==> src/rtl/proc_pkg.sv <==
// Shared fetch-stage types and constants: address/instruction widths,
// reset PC, bubble encoding, FSM states and the buffered {pc, inst} entry.
package proc_pkg;

  localparam int PC_W = 16;
  localparam int INST_W = 16;

  localparam logic [PC_W-1:0]   RESET_PC = 16'h0000;
  localparam logic [INST_W-1:0] NOP      = 16'h0000;

  typedef enum logic [1:0] {
    IDLE  = 2'd0,
    RUN   = 2'd1,
    FLUSH = 2'd2
  } fetch_state_t;

  typedef struct packed {
    logic [PC_W-1:0]   pc;
    logic [INST_W-1:0] inst;
  } fetch_entry_t;

  // Next sequential word address; wraps from all-ones to zero.
  function automatic logic [PC_W-1:0] pc_inc(input logic [PC_W-1:0] pc);
    return pc + 1'b1;
  endfunction

endpackage

==> src/rtl/fetch_fifo.sv <==
// Small synchronous FIFO holding fetched {pc, inst} entries. Clear wins over
// push and pop; the head entry is presented combinationally.
module fetch_fifo
  import proc_pkg::*;
#(
  parameter  int DEPTH = 2,
  localparam int PTR_W = $clog2(DEPTH),
  localparam int CNT_W = PTR_W + 1
) (
  input  logic               clock,
  input  logic               reset,
  input  logic               clear,
  input  logic               push,
  input  fetch_entry_t       push_entry,
  input  logic               pop,
  output fetch_entry_t       head,
  output logic               head_valid,
  output logic [CNT_W-1:0]   count
);

  fetch_entry_t     mem_q [DEPTH];
  logic [PTR_W-1:0] wr_ptr_q, wr_ptr_d;
  logic [PTR_W-1:0] rd_ptr_q, rd_ptr_d;
  logic [CNT_W-1:0] count_q, count_d;
  logic             pop_ok;

  // Pointer and occupancy update; clear drops every entry at once.
  always_comb begin
    // NOTE: every combinational output gets a default first so no path can infer a latch.
    wr_ptr_d = wr_ptr_q;
    rd_ptr_d = rd_ptr_q;
    count_d  = count_q;
    pop_ok   = pop && (count_q != '0);
    if (clear) begin
      wr_ptr_d = '0;
      rd_ptr_d = '0;
      count_d  = '0;
    end else begin
      if (push)   wr_ptr_d = wr_ptr_q + PTR_W'(1);
      if (pop_ok) rd_ptr_d = rd_ptr_q + PTR_W'(1);
      unique case ({push, pop_ok})
        2'b10:   count_d = count_q + CNT_W'(1);
        2'b01:   count_d = count_q - CNT_W'(1);
        default: count_d = count_q;
      endcase
    end
  end

  // Control state registers with synchronous reset.
  always_ff @(posedge clock) begin
    // NOTE: sequential state uses <= so every flop samples pre-edge values.
    if (reset) begin
      wr_ptr_q <= '0;
      rd_ptr_q <= '0;
      count_q  <= '0;
    end else begin
      wr_ptr_q <= wr_ptr_d;
      rd_ptr_q <= rd_ptr_d;
      count_q  <= count_d;
    end
  end

  // Entry storage.
  always_ff @(posedge clock) begin
    // NOTE: storage is deliberately not reset; count_q alone decides what is valid.
    if (push && !clear) mem_q[wr_ptr_q] <= push_entry;
  end

  assign head       = mem_q[rd_ptr_q];
  assign head_valid = (count_q != '0);
  assign count      = count_q;

endmodule

==> src/rtl/fetch_prefetch_unit.sv <==
// Instruction fetch stage: owns the fetch PC, issues 1-cycle-latency reads to
// instruction memory, buffers responses so decode can stall, and flushes on a
// MEM-stage redirect.
module fetch_prefetch_unit
  import proc_pkg::*;
#(
  parameter  int DEPTH = 2,
  localparam int CNT_W = $clog2(DEPTH) + 1
) (
  input  logic              clock,
  input  logic              reset,
  input  logic              redirect,
  input  logic [PC_W-1:0]   redirect_pc,
  input  logic              id_ready,
  output logic              imem_req,
  output logic [PC_W-1:0]   imem_addr,
  input  logic [INST_W-1:0] imem_rdata,
  output logic [INST_W-1:0] inst,
  output logic [PC_W-1:0]   pc_calc,
  output logic              inst_valid,
  output logic [CNT_W-1:0]  buf_count
);

  localparam logic [CNT_W:0] DEPTH_V = (CNT_W+1)'(DEPTH);

  fetch_state_t    state_q, state_d;
  logic [PC_W-1:0] fpc_q, fpc_d;
  logic [PC_W-1:0] req_pc_q, req_pc_d;
  logic            inflight_q, inflight_d;
  logic            discard_q, discard_d;

  logic            issue, push, pop, head_valid;
  logic [CNT_W:0]  occupancy;
  fetch_entry_t    head, push_entry;

  // FSM next state, issue decision and fetch PC update. Redirect overrides
  // issue; a request only goes out if a buffer slot is reserved for it.
  always_comb begin
    state_d    = state_q;
    fpc_d      = fpc_q;
    req_pc_d   = req_pc_q;
    inflight_d = 1'b0;
    discard_d  = 1'b0;

    pop       = head_valid & id_ready;
    push      = inflight_q & ~discard_q & ~redirect;
    occupancy = {1'b0, buf_count} + (CNT_W+1)'(inflight_q) - (CNT_W+1)'(pop);
    issue     = (state_q != IDLE) && !redirect && (occupancy < DEPTH_V);

    unique case (state_q)
      IDLE:    state_d = RUN;
      RUN:     if (redirect) state_d = FLUSH;
      FLUSH:   state_d = redirect ? FLUSH : RUN;
      default: state_d = IDLE;
    endcase

    if (redirect) begin
      fpc_d     = redirect_pc;
      discard_d = inflight_q;
    end else if (issue) begin
      fpc_d      = pc_inc(fpc_q);
      req_pc_d   = fpc_q;
      inflight_d = 1'b1;
    end
  end

  // Fetch control registers with synchronous reset.
  always_ff @(posedge clock) begin
    if (reset) begin
      state_q    <= IDLE;
      fpc_q      <= RESET_PC;
      req_pc_q   <= '0;
      inflight_q <= 1'b0;
      discard_q  <= 1'b0;
    end else begin
      state_q    <= state_d;
      fpc_q      <= fpc_d;
      req_pc_q   <= req_pc_d;
      inflight_q <= inflight_d;
      discard_q  <= discard_d;
    end
  end

  assign push_entry = '{pc: req_pc_q, inst: imem_rdata};

  fetch_fifo #(.DEPTH(DEPTH)) u_fifo (
    .clock      (clock),
    .reset      (reset),
    .clear      (redirect),
    .push       (push),
    .push_entry (push_entry),
    .pop        (pop),
    .head       (head),
    .head_valid (head_valid),
    .count      (buf_count)
  );

  // Memory port and decode-facing outputs; bubbles read as NOP with pc_calc 0.
  always_comb begin
    imem_req   = issue;
    imem_addr  = fpc_q;
    inst_valid = head_valid;
    inst       = head_valid ? head.inst : NOP;
    pc_calc    = head_valid ? pc_inc(head.pc) : '0;
  end

endmodule
==> config.mk <==
export PLATFORM = asap7
export DESIGN_NAME = fetch_prefetch_unit
export DESIGN_NICKNAME = d
export VERILOG_FILES = /design/src/rtl/proc_pkg.sv /design/src/rtl/fetch_fifo.sv /design/src/rtl/fetch_prefetch_unit.sv
export SDC_FILE = /design/constraint.sdc
export NUM_CORES = 1
export LEC_CHECK = 0
export ABC_AREA = 1
export BUFFER_PORTS_ARGS = -buffer_cell BUFx4_ASAP7_75t_R
export CAP_MARGIN = 0
export CORE_ASPECT_RATIO = 2
export CORE_UTILIZATION = 40
export CORNER = BC
export DETAILED_ROUTE_END_ITERATION = 10
export GPL_ROUTABILITY_DRIVEN = 0
export PLACE_DENSITY = 0.71
export SETUP_SLACK_MARGIN = 2.0
export SLEW_MARGIN = 30
export SYNTH_ARGS = -nofsm -noshare
export SYNTH_HDL_FRONTEND = slang
export SYNTH_HIERARCHICAL = 1
export SYNTH_MINIMUM_KEEP_SIZE = 0
export SYNTH_SLANG_ARGS = --single-unit
==> constraint.sdc <==
# times in ps, capacitances in fF
create_clock -name clock -period 280 [get_ports clock]
set_input_delay 14 -clock clock [delete_from_list [all_inputs] [get_ports clock]]
set_output_delay 14 -clock clock [all_outputs]
set_load 2 [all_outputs]
==> asap7_excerpts/config.mk <==
# Some lines of asap7/config.mk
# A value set with ?= is a default, which the design's own settings replace.
export DONT_USE_CELLS          = *x1p*_ASAP7* *xp*_ASAP7*
export DONT_USE_CELLS          += SDF* ICG*
export PLACE_DENSITY ?= 0.60
export MIN_ROUTING_LAYER       ?= M2
export MIN_CLK_ROUTING_LAYER   ?= M4
export MAX_ROUTING_LAYER       ?= M7
==> asap7_excerpts/tech.lef <==
# Some lines of asap7/lef/asap7_tech_1x_201209.lef
LAYER M1
  TYPE ROUTING ;
  DIRECTION VERTICAL ;
  PITCH 0.036 ;
  WIDTH 0.018 ;
END M1
LAYER M2
  TYPE ROUTING ;
  DIRECTION HORIZONTAL ;
  WIDTH 0.018 ;
  PITCH 0.045 0.036 ;
END M2
LAYER M3
  TYPE ROUTING ;
  DIRECTION VERTICAL ;
  PITCH 0.036 ;
  WIDTH 0.018 ;
END M3
LAYER M4
  TYPE ROUTING ;
  DIRECTION HORIZONTAL ;
  PITCH 0.048 ;
  WIDTH 0.024 ;
END M4
LAYER M5
  TYPE ROUTING ;
  DIRECTION VERTICAL ;
  PITCH 0.048 ;
  WIDTH 0.024 ;
END M5
LAYER M6
  TYPE ROUTING ;
  DIRECTION HORIZONTAL ;
  PITCH 0.064 ;
  WIDTH 0.032 ;
END M6
LAYER M7
  TYPE ROUTING ;
  DIRECTION VERTICAL ;
  PITCH 0.064 ;
  WIDTH 0.032 ;
  TYPE ROUTING ;
  DIRECTION VERTICAL ;
END M7
# Some lines of asap7/lef/asap7sc7p5t_28_R_1x_220121a.lef
SITE asap7sc7p5t
  CLASS CORE ;
  SIZE 0.054 BY 0.270 ;
END asap7sc7p5t
==> asap7_excerpts/setRC.tcl <==
# Some lines of asap7/setRC.tcl
# Resistance in kohm and capacitance in fF, per um of wire. Final timing uses extracted values instead.
set_layer_rc -layer M2 -resistance 4.62311E-02 -capacitance 1.84542E-01
set_layer_rc -layer M3 -resistance 3.63251E-02 -capacitance 1.53955E-01
set_layer_rc -layer M4 -resistance 2.03083E-02 -capacitance 1.89434E-01
set_layer_rc -layer M5 -resistance 1.93005E-02 -capacitance 1.71593E-01
set_layer_rc -layer M6 -resistance 1.18619E-02 -capacitance 1.76146E-01
set_layer_rc -layer M7 -resistance 1.25311E-02 -capacitance 1.47030E-01
set_wire_rc -signal -resistance 3.23151E-02 -capacitance 1.73323E-01
set_wire_rc -clock -resistance 5.13971E-02 -capacitance 1.44549E-01
==> asap7_excerpts/cells.lib <==
/* An excerpt, not the whole library; the values are those that the flow read. It holds, for a
   selection of cell families, the type with the most instances after synthesis of run 1. It also
   covers part of the worst setup path after layout of run 1. Some of that path's arcs have their
   delay table, with only the index points near the path's slews and loads. Units and nominal
   conditions, the same in each file, are given once. Everything else is left out. */
/* asap7/lib/NLDM/asap7sc7p5t_INVBUF_RVT_FF_nldm_220122.lib.gz */
library (asap7sc7p5t_INVBUF_RVT_FF_nldm_211120) {
  delay_model : table_lookup;
  capacitive_load_unit (1,ff);
  leakage_power_unit : "1pW";
  time_unit : "1ps";
  voltage_unit : "1V";
  nom_temperature : 0;
  nom_voltage : 0.77;
  operating_conditions (PVT_0P77V_0C) {
    process : 1;
    temperature : 0;
    voltage : 0.77;
  }
  lu_table_template (delay_template_7x7_x1) {
    variable_1 : input_net_transition;
    variable_2 : total_output_net_capacitance;
  }
  cell (BUFx4f_ASAP7_75t_R) {
    area : 0.11664;
    pin (Y) {
      direction : output;
      function : "A";
      max_capacitance : 184.32;
      timing () {
        related_pin : "A";
        timing_sense : positive_unate;
        timing_type : combinational;
        cell_rise (delay_template_7x7_x1) {
          index_1 ("5, 10, 20, 40");
          index_2 ("2.88, 5.76");
          values ( \
            "12.3425, 14.6753", \
            "13.8758, 16.171", \
            "16.5135, 18.815", \
            "20.0382, 22.4149" \
          );
        }
      }
    }
    pin (A) {
      direction : input;
      capacitance : 1.08995;
      rise_capacitance : 1.08995;
      fall_capacitance : 1.08939;
    }
  }
  cell (INVx1_ASAP7_75t_R) {
    area : 0.04374;
    leakage_power () {
      value : 32.6162;
    }
    pin (Y) {
      direction : output;
      function : "!A";
      max_capacitance : 46.08;
    }
    pin (A) {
      direction : input;
      capacitance : 0.683716;
      rise_capacitance : 0.683678;
      fall_capacitance : 0.683716;
    }
  }
}
/* asap7/lib/NLDM/asap7sc7p5t_OA_RVT_FF_nldm_211120.lib.gz */
library (asap7sc7p5t_OA_RVT_FF_nldm_211120) {
  cell (OA21x2_ASAP7_75t_R) {
    area : 0.10206;
    leakage_power () {
      value : 118.393;
    }
    pin (Y) {
      direction : output;
      function : "(A1 * B) + (A2 * B)";
      max_capacitance : 92.16;
    }
    pin (A1) {
      direction : input;
      capacitance : 0.618357;
      rise_capacitance : 0.61012;
      fall_capacitance : 0.618357;
    }
    pin (A2) {
      direction : input;
      capacitance : 0.64849;
      rise_capacitance : 0.64849;
      fall_capacitance : 0.648421;
    }
    pin (B) {
      direction : input;
      capacitance : 0.636321;
      rise_capacitance : 0.636321;
      fall_capacitance : 0.629252;
    }
  }
}
/* asap7/lib/NLDM/asap7sc7p5t_SIMPLE_RVT_FF_nldm_211120.lib.gz */
library (asap7sc7p5t_SIMPLE_RVT_FF_nldm_250407) {
  lu_table_template (delay_template_7x7) {
    variable_1 : input_net_transition;
    variable_2 : total_output_net_capacitance;
  }
  cell (NAND2x1_ASAP7_75t_R) {
    area : 0.08748;
    cell_leakage_power : 73.0228;
    leakage_power () {
      value : 73.0228;
    }
    pin (Y) {
      direction : output;
      function : "(!A) + (!B)";
      max_capacitance : 46.08;
      timing () {
        related_pin : "A";
        timing_sense : negative_unate;
        timing_type : combinational;
        cell_rise (delay_template_7x7) {
          index_1 ("5, 10, 20");
          index_2 ("2.88, 5.76");
          values ( \
            "13.6493, 21.2951", \
            "15.3268, 23.0008", \
            "18.764, 26.4519" \
          );
        }
      }
    }
    pin (A) {
      direction : input;
      capacitance : 1.07898;
      rise_capacitance : 1.07898;
      fall_capacitance : 1.04531;
    }
    pin (B) {
      direction : input;
      capacitance : 1.08055;
      rise_capacitance : 1.07894;
      fall_capacitance : 1.08055;
    }
  }
  cell (NOR2x1_ASAP7_75t_R) {
    area : 0.08748;
    cell_leakage_power : 45.8729;
    leakage_power () {
      value : 45.8729;
    }
    pin (Y) {
      direction : output;
      function : "(!A * !B)";
      max_capacitance : 46.08;
      timing () {
        related_pin : "A";
        timing_sense : negative_unate;
        timing_type : combinational;
        cell_fall (delay_template_7x7) {
          index_1 ("20, 40");
          index_2 ("2.88, 5.76");
          values ( \
            "16.8839, 23.7075", \
            "21.8466, 29.9675" \
          );
        }
      }
    }
    pin (A) {
      direction : input;
      capacitance : 1.08944;
      rise_capacitance : 1.05275;
      fall_capacitance : 1.08944;
    }
    pin (B) {
      direction : input;
      capacitance : 1.10419;
      rise_capacitance : 1.10419;
      fall_capacitance : 1.10223;
    }
  }
}
/* asap7/lib/NLDM/asap7sc7p5t_SEQ_RVT_FF_nldm_220123.lib */
library (asap7sc7p5t_SEQ_RVT_FF_nldm_220123) {
  lu_table_template (delay_template_7x7) {
    variable_1 : input_net_transition;
    variable_2 : total_output_net_capacitance;
  }
  cell (DFFHQNx1_ASAP7_75t_R) {
    area : 0.2916;
    leakage_power () {
      value : 150.698;
    }
    pin (QN) {
      direction : output;
      function : "IQN";
      max_capacitance : 46.08;
    }
    pin (CLK) {
      direction : input;
      capacitance : 0.52201;
      rise_capacitance : 0.517449;
      fall_capacitance : 0.52201;
    }
    pin (D) {
      direction : input;
      capacitance : 0.62135;
      rise_capacitance : 0.62135;
      fall_capacitance : 0.619256;
    }
    ff (IQN,IQNN) {
      clocked_on : "CLK";
      next_state : "!D";
    }
  }
  cell (DFFHQNx2_ASAP7_75t_R) {
    area : 0.30618;
    pin (QN) {
      direction : output;
      function : "IQN";
      max_capacitance : 92.16;
      timing () {
        related_pin : "CLK";
        timing_sense : non_unate;
        timing_type : rising_edge;
        cell_rise (delay_template_7x7) {
          index_1 ("10, 20, 40");
          index_2 ("1.44, 2.88, 5.76");
          values ( \
            "40.9389, 44.7913, 50.9558", \
            "43.5267, 47.3786, 53.5183", \
            "47.2823, 51.1412, 57.2802" \
          );
        }
      }
    }
    pin (CLK) {
      direction : input;
      capacitance : 0.521959;
      rise_capacitance : 0.517415;
      fall_capacitance : 0.521959;
    }
    pin (D) {
      direction : input;
      capacitance : 0.621553;
      rise_capacitance : 0.621553;
      fall_capacitance : 0.619432;
    }
    ff (IQN,IQNN) {
      clocked_on : "CLK";
      next_state : "!D";
    }
  }
}
* Cells and area after synthesis of run 1, for the excerpt's cell types *
instances and area
  library cell      number  area of all instances (µm²)
  DFFHQNx1          105     30.618
  NAND2x1           101     8.835
  INVx1             85      3.718
  OA21x2            76      7.757
  NOR2x1            74      6.474
  BUFx4f            2       0.233
  other types (21)  240     25.325
  total             683     82.960

* Worst setup path after layout of run 1, arc by arc *
With extracted wires. A load is pins plus wire; the timer also models wire resistance, so a delay can differ from the table's value at that load.

start of the path
  kind = flip-flop to output port
  clock arrival at the launching flip-flop = 49.3 ps

arc by arc
  library cell  arc      edge in and out  wire delay to the input (ps)  input transition (ps)  fanout  load capacitance (fF)  arc delay (ps)  output arrival (ps)
  DFFHQNx2      CLK->QN  rise->rise       0.0                           21.5                   4       5.66                   53.4            102.7
  BUFx6f        A->Y     rise->rise       0.4                           29.2                   3       3.34                   17.1            120.1
  BUFx6f        A->Y     rise->rise       0.2                           7.4                    2       1.89                   11.3            131.7
  NOR2x1        B->Y     rise->fall       0.1                           5.2                    1       0.68                   5.7             137.5
  AO21x2        B->Y     fall->fall       0.0                           11.6                   4       4.08                   23.6            161.2
  AND4x1        A->Y     fall->fall       0.6                           15.5                   2       2.04                   16.7            178.5
  NAND2x1       A->Y     fall->rise       0.2                           13.1                   3       3.48                   17.9            196.5
  NOR2x1        A->Y     rise->fall       0.3                           26.6                   3       3.32                   19.5            216.4
  BUFx3         A->Y     fall->fall       0.2                           24.3                   1       1.22                   17.6            234.1
  AOI21x1       A2->Y    fall->rise       0.1                           6.0                    1       1.12                   8.8             243.1
  BUFx4f        A->Y     rise->rise       0.1                           14.9                   1       2.41                   14.7            257.9

at the end point
  data arrival time = 258.2 ps
  required time = 266.0 ps
  slack = 7.8 ps

==> qor.csv, run 1 <==
metric;value;unit
status;finished clean;
number of hold violations in the final report;0;
startpoint kind of the worst setup timing path;flop;
M3 Wirelength;809;um
Max Cap Violations;0;
Layout Skew;3.31;ps
critical path endpoint category;output port;
CORE AREA;206;sq um
total area of multi-input combinational cells;45.2;sq um
total clock buffers created by CTS;9;
detailed router's first-iteration violation count;113;
DRC;0;
Overall Power;1490;uW
cell row count;75;
number of vias in the routed layout;5652;
Tightest Hold Check Type;input pin to flop;
Slew HR;0.696;
pin slew with the least headroom to its limit;97.2;ps
sequential-to-total area share from yosys stat;0.369;
final worst slack;7.78;ps
total power divided by cell area;14600;mW/mm^2
Antenna Nets Post-Route;0;
cell at the root of the clock tree;BUFx4;
setup slack of the worst register-to-register path;51;ps
DRT M2 WL;535;um
start-to-end type of the worst setup path;flop to output port;
clock sink total;105;
mapped cell area;83.0;sq um
critical path cell sequence;BUFx6f, BUFx6f, NOR2x1, AO21x2, AND4x1, NAND2x1, NOR2x1, BUFx3, AOI21x1, BUFx4f;
delay of the slowest cell on the worst path;53;ps
reg-to-reg critical path endpoint;u_fifo/mem_q[0][27];
via density per instance;5.73;
mean cell area of the mapped netlist;0.121;sq um
Tot GR Track Use;0.0692;
initial cell density of the core;0.404;
clock tree from TritonCTS;built;
leading cell type in the layout, fill and taps excluded;DFFHQNx1;
boundary pin count;88;
post-synthesis to final-layout area growth;22.8;%
portion of the clock cycle consumed by the worst path in the final layout;0.972;
R2R Path Start;inflight_q;
leading area contributor after synthesis;DFFHQNx1;
largest buffer count on any clock path;2;
detailed-route wire length per cell;1.50;um
cell types occupying the most area after synthesis;DFFHQNx1, NAND2x1, OA21x2;
minimum clock period after layout;272;ps
die height;22.4;um
final-layout fill cell count;1125;
Max FO, Critical Path;4;
Comb pwr share;0.286;
routed length on M4;82;um
end of the critical path;pc_calc[15];
final-layout setup total negative slack;0;ps
reported net switching power;442;uW
Int Pwr;1040;uW
proportion of total power due to net switching;0.297;
number of nets in the synthesized netlist;719;
number of warnings printed during yosys synthesis;33;
maximum vdd ir drop;5790;uV
Post-Synthesis Cells;683;
post-placement setup slack;24.8;ps
Max Fclk;3.67;GHz
share of cells above drive strength 1;0.402;
routed wire length;1480;um
Leak Pwr;0.0650;uW
router iterations before antenna repair;3;
width of the chip;12.2;um
later-pin clock latency in the skew report;50;ps
highest-count cells in the layout ignoring fill and taps;DFFHQNx1, NAND2x1, BUFx4;
vias in the first global route;5673;
total of endpoints with negative setup slack in the final report;0;
ANT cells;0;
pin count of the biggest net entering global routing;65;
post-layout net count;867;
part of the total power dissipated in sequential elements;0.492;
data required time of the critical path;266;ps
first-pass GRT wire length;2500;um
distinct cell type count of the synthesized netlist;27;
buffers added on ports;87;
depth of the worst register-to-register path;7;
final global-route overflow total;0;
detailed placement HPWL;1090;um
area fraction of the dominant cell type after synthesis;0.369;
Storage cell area;30.6;sq um
clock group share of total power;0.222;
CTS H-tree depth;3;
synthesized flop and latch total;105;
clock transition at the registers of the reported paths;22;ps
data arrival time of the critical path;258;ps
unrepaired setup endpoints after global routing;yes;
Max Slew Vio Count;0;
area enclosed by the die boundary;272;sq um
Crit-path slowest cell;DFFHQNx2;
## per-stage QoR
step / instances / instance area, sq um / hold slack (ps) / util
after detailed placement: 895 / 93.4 / 35.8 / 0.454
after global routing: 986 / 102 / 1.01 / 0.496
after global placement: 895 / 93.4 / 35.6 / 0.454
after CTS: 986 / 101 / 2.12 / 0.494
after floorplan: 683 / 83.0 / 17.0 / -
final: 986 / 102 / 4.32 / 0.496
## cells in the mapped netlist (all sizes together)
master / number
NOR2: 75
INV: 88
OA211: 2
NOR3: 4
NAND2: 103
OA21: 76
OR3: 1
AND4: 5
AND3: 17
AO21: 57
NAND3: 5
XOR2: 7
DFFHQN: 105
AOI211: 1
AOI21: 51
XNOR2: 2
BUF: 35
AND2: 35
OAI21: 14
## area by class of cell
| cell class | instances | area share |
|---|---|---|
| clock buffers | 14 | 0.0155 |
| well taps | 150 | 0.0429 |
| inverters | 88 | 0.0398 |
| repair buffers | 172 | 0.156 |
| clock inverters | 2 | 0.00215 |
| multi-input cells | 455 | 0.443 |
| flip-flops and latches | 105 | 0.301 |
## sequential cells by signal, indices dropped and copies added, names as in the netlist, named ones only
register / flops
u_fifo/count: 2
state_q: 2
u_fifo/rd_ptr_q: 1
req_pc_q: 16
inflight_q: 1
imem_addr: 16
u_fifo/wr_ptr_q: 1
discard_q: 1
u_fifo/mem_q: 64
## layer usage
metal  part of all wire  up-vias  GRT usage
M6                    0        0          0
M7                    0        -          0
M1                    -     2466          -
M5                0.034        0     0.0254
M3                 0.55      162      0.160
M4                0.055       44     0.0212
M2                 0.36     2980      0.127
## worst min-delay path by stage
stage                    from           end  cells past startpoint
2_1_floorplan  redirect_pc[0]  imem_addr[0]                      2
6_report       redirect_pc[2]  imem_addr[2]                      5
3_3_place_gp   redirect_pc[0]  imem_addr[0]                      3
4_1_cts        redirect_pc[2]  imem_addr[2]                      5
5_1_grt        redirect_pc[2]  imem_addr[2]                      5
3_5_place_dp   redirect_pc[0]  imem_addr[0]                      3
## critical path: cells and delay by family, from the launching register on
family,cells,cell delay (ps)
compound gates,2,32
simple gates,4,60
buf+inv,4,61
flops,1,53
## timing repair
item                       in CTS  in global routing
pin swaps                       3                  4
hold endpoints to repair       48                  0
gates resized for setup        18                 16
setup endpoints to repair      14                  9
setup buffers                   8                  0
gates cloned                    0                  0
hold buffers                   67                  0
## power groups by stage
| stage | logic (uW) | registers [uW] | clock network (uW) |
|---|---|---|---|
| after floorplan | 333 | 748 | 0 |
| after global placement | 384 | 754 | 0 |
| after detailed placement | 385 | 754 | 0 |
| after CTS | 419 | 731 | 338 |
| after global routing | 446 | 735 | 352 |
| final | 425 | 731 | 330 |
## cells by family after synthesis
kind of cell	Yosys count	synth area share
simple gates	245	0.269
compound gates	201	0.250
buf+inv	123	0.0942
flops	105	0.369
xor+xnor	9	0.0174
Note: power is estimated with default switching activity, not from simulation.
==> run 2: changes to the inputs <==
BUFFER_PORTS_ARGS = -buffer_cell BUFx2_ASAP7_75t_R   (was -buffer_cell BUFx4_ASAP7_75t_R)
CAP_MARGIN = unset   (was 0)
==> qor.csv, run 2 (same netlist as run 1, synthesis figures left out) <==
metric;value;unit
cell at the root of the clock tree;BUFx4;
detailed-route wire length per cell;1.49;um
clock sink total;105;
highest-count cells in the layout ignoring fill and taps;BUFx2, DFFHQNx1, NAND2x1;
setup slack of the worst register-to-register path;35;ps
start-to-end type of the worst setup path;flop to output port;
delay of the slowest cell on the worst path;58;ps
share of cells above drive strength 1;0.434;
ANT cells;0;
final global-route overflow total;0;
reported net switching power;472;uW
CORE AREA;206;sq um
width of the chip;12.2;um
Largest register FFs;64;
via density per instance;5.67;
Crit-path slowest cell;DFFHQNx2;
buffers added on ports;87;
worst hold slack after final layout;5.68;ps
pin count of the biggest net entering global routing;65;
status;finished clean;
fraction of M4 tracks used by global routing;0.0200;
Slew HR;0.593;
proportion of total power due to net switching;0.293;
Max Cap Violations;0;
later-pin clock latency in the skew report;51;ps
number of hold violations in the final report;0;
initial cell density of the core;0.404;
startpoint kind of the worst setup timing path;flop;
area enclosed by the die boundary;272;sq um
Max FO, Critical Path;6;
portion of the clock cycle consumed by the worst path in the final layout;0.978;
final-layout fill cell count;1103;
first-pass GRT wire length;2570;um
Max Slew Vio Count;0;
reg-to-reg critical path endpoint;u_fifo/mem_q[1][8];
critical path cell sequence;BUFx6f, NOR2x1, AO21x2, AND3x4, AND3x4, NAND2x2, NOR2x1, OA21x2, BUFx3;
pin slew with the least headroom to its limit;130;ps
post-layout net count;913;
Tightest Hold Check Type;input pin to flop;
vias in the first global route;5916;
Overall Power;1610;uW
Int Pwr;1140;uW
total of endpoints with negative setup slack in the final report;0;
maximum vdd ir drop;5760;uV
unrepaired setup endpoints after global routing;yes;
M3 Track Usage GR;0.165;
leading cell type in the layout, fill and taps excluded;BUFx2;
router iterations before antenna repair;4;
clock transition at the registers of the reported paths;24;ps
boundary pin count;88;
layer with the highest usage;M3;
total power divided by cell area;15500;mW/mm^2
Layout Skew;3.88;ps
data arrival time of the critical path;260;ps
Storage cell area;30.6;sq um
clock tree from TritonCTS;built;
depth of the worst register-to-register path;9;
cell row count;75;
part of the total power dissipated in sequential elements;0.453;
Leak Pwr;0.0658;uW
end of the critical path;pc_calc[14];
Max Fclk;3.65;GHz
detailed placement HPWL;1090;um
total clock buffers created by CTS;9;
data required time of the critical path;266;ps
R2R Path Start;inflight_q;
Antenna Nets Post-Route;0;
routed wire length;1540;um
minimum clock period after layout;274;ps
DRC;0;
number of vias in the routed layout;5850;
register with the highest flop count;u_fifo/mem_q;
total area of multi-input combinational cells;45.4;sq um
die height;22.4;um
largest buffer count on any clock path;2;
Tot GR Track Use;0.0711;
clock group share of total power;0.259;
detailed router's first-iteration violation count;96;
M2 Resource Use GR;0.132;
CTS H-tree depth;3;
final-layout setup total negative slack;0;ps
Comb pwr share;0.288;
critical path endpoint category;output port;
post-synthesis to final-layout area growth;25.0;%
-- run 2: cell types whose count changed in the layout (fill, tap and decap cells not counted), sizes merged --
cell	delta
INV	+2
BUF	+44
-- run 2: what timing repair did --
item | 4_1_cts | 5_1_grt
gates cloned | 0 | 1
setup buffers | 6 | 9
hold buffers | 105 | 0
gates resized for setup | 19 | 20
endpoints found under the setup margin | 14 | 9
pin swaps | 1 | 8
endpoints found under the hold margin | 48 | 0
-- run 2: how the worst min path moves through the flow --
stage / startpoint / endpoint / slack, ps / cells past startpoint
global route: redirect_pc[14] / imem_addr[14] / 3 / 6
CTS: redirect_pc[14] / imem_addr[14] / 3 / 6
floorplan: redirect_pc[0] / imem_addr[0] / 17 / 2
finish: redirect_pc[14] / imem_addr[14] / 6 / 6
detailed placement: redirect_pc[0] / imem_addr[0] / 31 / 3
global placement: redirect_pc[0] / imem_addr[0] / 30 / 3
-- run 2: power groups by stage --
stage	sequential [uW]	clock (uW)	combinational (uW)
global placement	754	0	370
finish	731	417	464
floorplan	748	0	333
CTS	732	423	432
detailed placement	755	0	372
global route	736	437	487
-- run 2: cell type report --
class / count / share of cell area
Clock buffer: 12 / 0.0195
Clock inverter: 4 / 0.00408
Inverter: 88 / 0.0389
Multi-Input combinational cell: 455 / 0.438
Sequential cell: 105 / 0.295
Tap cell: 150 / 0.0422
Timing Repair Buffer: 218 / 0.162
-- run 2: critical path, delay by kind of cell (launching register included) --
family          cells  cell delay, ps
flops               1              58
compound gates      2              41
buf+inv             2              33
simple gates        5              75
-- run 2: layer usage --
layer | part of all wire | wire (um) | vias to the layer above
M6 | 0 | 0 | 0
M1 | - | - | 2558
M3 | 0.55 | 853 | 158
M2 | 0.36 | 553 | 3086
M7 | 0 | 0 | -
M4 | 0.049 | 75 | 48
M5 | 0.036 | 55 | 0
-- run 2: stage by stage --
stage	std cells	cell area, sq um	util	setup slack (ps)
after floorplan	683	83.0	-	49.8
after global placement	895	90.9	0.442	29.3
after detailed placement	895	90.9	0.442	26.8
after CTS	1022	102	0.498	1.07
after global routing	1032	104	0.504	-3.02
final	1032	104	0.504	6.27
==> run 3: changes to the inputs <==
PLACE_DENSITY = 0.62   (was 0.71)
==> qor.csv, run 3 (same netlist as run 1, synthesis figures left out) <==
metric;value;unit
width of the chip;12.2;um
data required time of the critical path;266;ps
Antenna Nets Post-Route;0;
total power divided by cell area;15600;mW/mm^2
maximum vdd ir drop;7340;uV
pin slew with the least headroom to its limit;125;ps
number of vias in the routed layout;5858;
portion of the clock cycle consumed by the worst path in the final layout;0.968;
cell at the root of the clock tree;BUFx4;
post-placement setup slack;37.6;ps
clock tree from TritonCTS;built;
cell area after placement;91.0;sq um
post-synthesis to final-layout area growth;23.6;%
routed length on M4;82;um
register with the highest flop count;u_fifo/mem_q;
start-to-end type of the worst setup path;flop to output port;
vias in the first global route;5928;
startpoint kind of the worst setup timing path;flop;
detailed-route wire length per cell;1.56;um
router iterations before antenna repair;3;
unrepaired setup endpoints after global routing;yes;
final global-route overflow total;0;
DRC;0;
final-layout setup total negative slack;0;ps
top layer reached by signal wires;M5;
setup slack of the worst register-to-register path;42;ps
status;finished clean;
clock sink total;105;
detailed router's first-iteration violation count;87;
highest-count cells in the layout ignoring fill and taps;BUFx2, DFFHQNx1, NAND2x1;
Overall Power;1600;uW
leading cell type in the layout, fill and taps excluded;BUFx2;
critical path endpoint category;output port;
routed wire length;1590;um
total of endpoints with negative setup slack in the final report;0;
CORE AREA;206;sq um
ANT cells;0;
Max FO, Critical Path;8;
Slew HR;0.608;
final standard cell count with taps included and fillers excluded;1017;
Max Fclk;3.69;GHz
area enclosed by the die boundary;272;sq um
total clock buffers created by CTS;9;
M3 Wirelength;904;um
Max Cap Violations;0;
CTS H-tree depth;3;
Largest register FFs;64;
post-layout net count;898;
cell row count;75;
pin count of the biggest net entering global routing;65;
buffers added on ports;87;
initial cell density of the core;0.404;
first-pass GRT wire length;2650;um
Tot GR Track Use;0.0726;
number of hold violations in the final report;0;
share of cells above drive strength 1;0.424;
data arrival time of the critical path;257;ps
detailed placement HPWL;1180;um
Tightest Hold Check Type;input pin to flop;
die height;22.4;um
largest buffer count on any clock path;2;
Layout Skew;4.08;ps
later-pin clock latency in the skew report;51;ps
boundary pin count;88;
minimum clock period after layout;271;ps
via density per instance;5.76;
cell count after placement;896;
Leak Pwr;0.0648;uW
clock transition at the registers of the reported paths;24;ps
DRT M2 WL;553;um
Max Slew Vio Count;0;
final worst slack;8.86;ps
post-route design area;103;sq um
==> run 3: final cells by class <==
| class | count | area [sq um] |
|---|---|---|
| clock inverters | 4 | 0.437 |
| well taps | 150 | 4.37 |
| inverters | 88 | 4.02 |
| multi-input cells | 455 | 45.2 |
| flip-flops and latches | 105 | 30.6 |
| fillers | 1139 | 103 |
| clock buffers | 12 | 2.03 |
| repair buffers | 203 | 15.8 |
==> run 3: repair_timing <==
item,4_1_cts,5_1_grt
endpoints found under the hold margin,48,10
gates resized for setup,8,26
setup buffers,4,9
pin swaps,4,12
endpoints found under the setup margin,11,9
cloned,0,2
hold buffers,85,5
==> run 3: path summary, 6_finish.rpt <==
check                      from             endpoint  cells after the start
setup / recovery           flop          pc_calc[11]                     10
hold / removal    imem_rdata[1]   u_fifo/mem_q[0][1]                      4
setup reg to reg     inflight_q  u_fifo/mem_q[1][12]                      9
hold reg to reg    imem_addr[3]          req_pc_q[3]                      1
==> run 3: routing by layer <==
metal | up-vias | track usage
M5 | 0 | 0.0233
M7 | - | 0
M1 | 2528 | -
M3 | 194 | 0.170
M4 | 43 | 0.0183
M2 | 3093 | 0.137
M6 | 0 | 0
==> run 3: power breakdown <==
group | switching, uW | internal, uW | total [uW]
sequential | 56.8 | 675 | 732
combinational | 202 | 246 | 448
clock | 207 | 209 | 416
==> run 3: per-stage QoR <==
step / hold WS [ps] / util
global route: 0.0690 / 0.499
CTS: 0.0347 / 0.487
global placement: 31.0 / 0.443
detailed placement: 31.0 / 0.443
finish: 2.05 / 0.499
floorplan: 17.0 / -
==> run 3: worst max-delay path, stage by stage (launching register included) <==
cell and delay [ps]:
DFFHQNx2 47, BUFx6f 20, BUFx12f 16, NOR2x2 6, AO21x2 16, AND4x1 30, NAND2x1 10, NOR2x1 18
NOR2x1 9, AND2x2 19, BUFx3 13
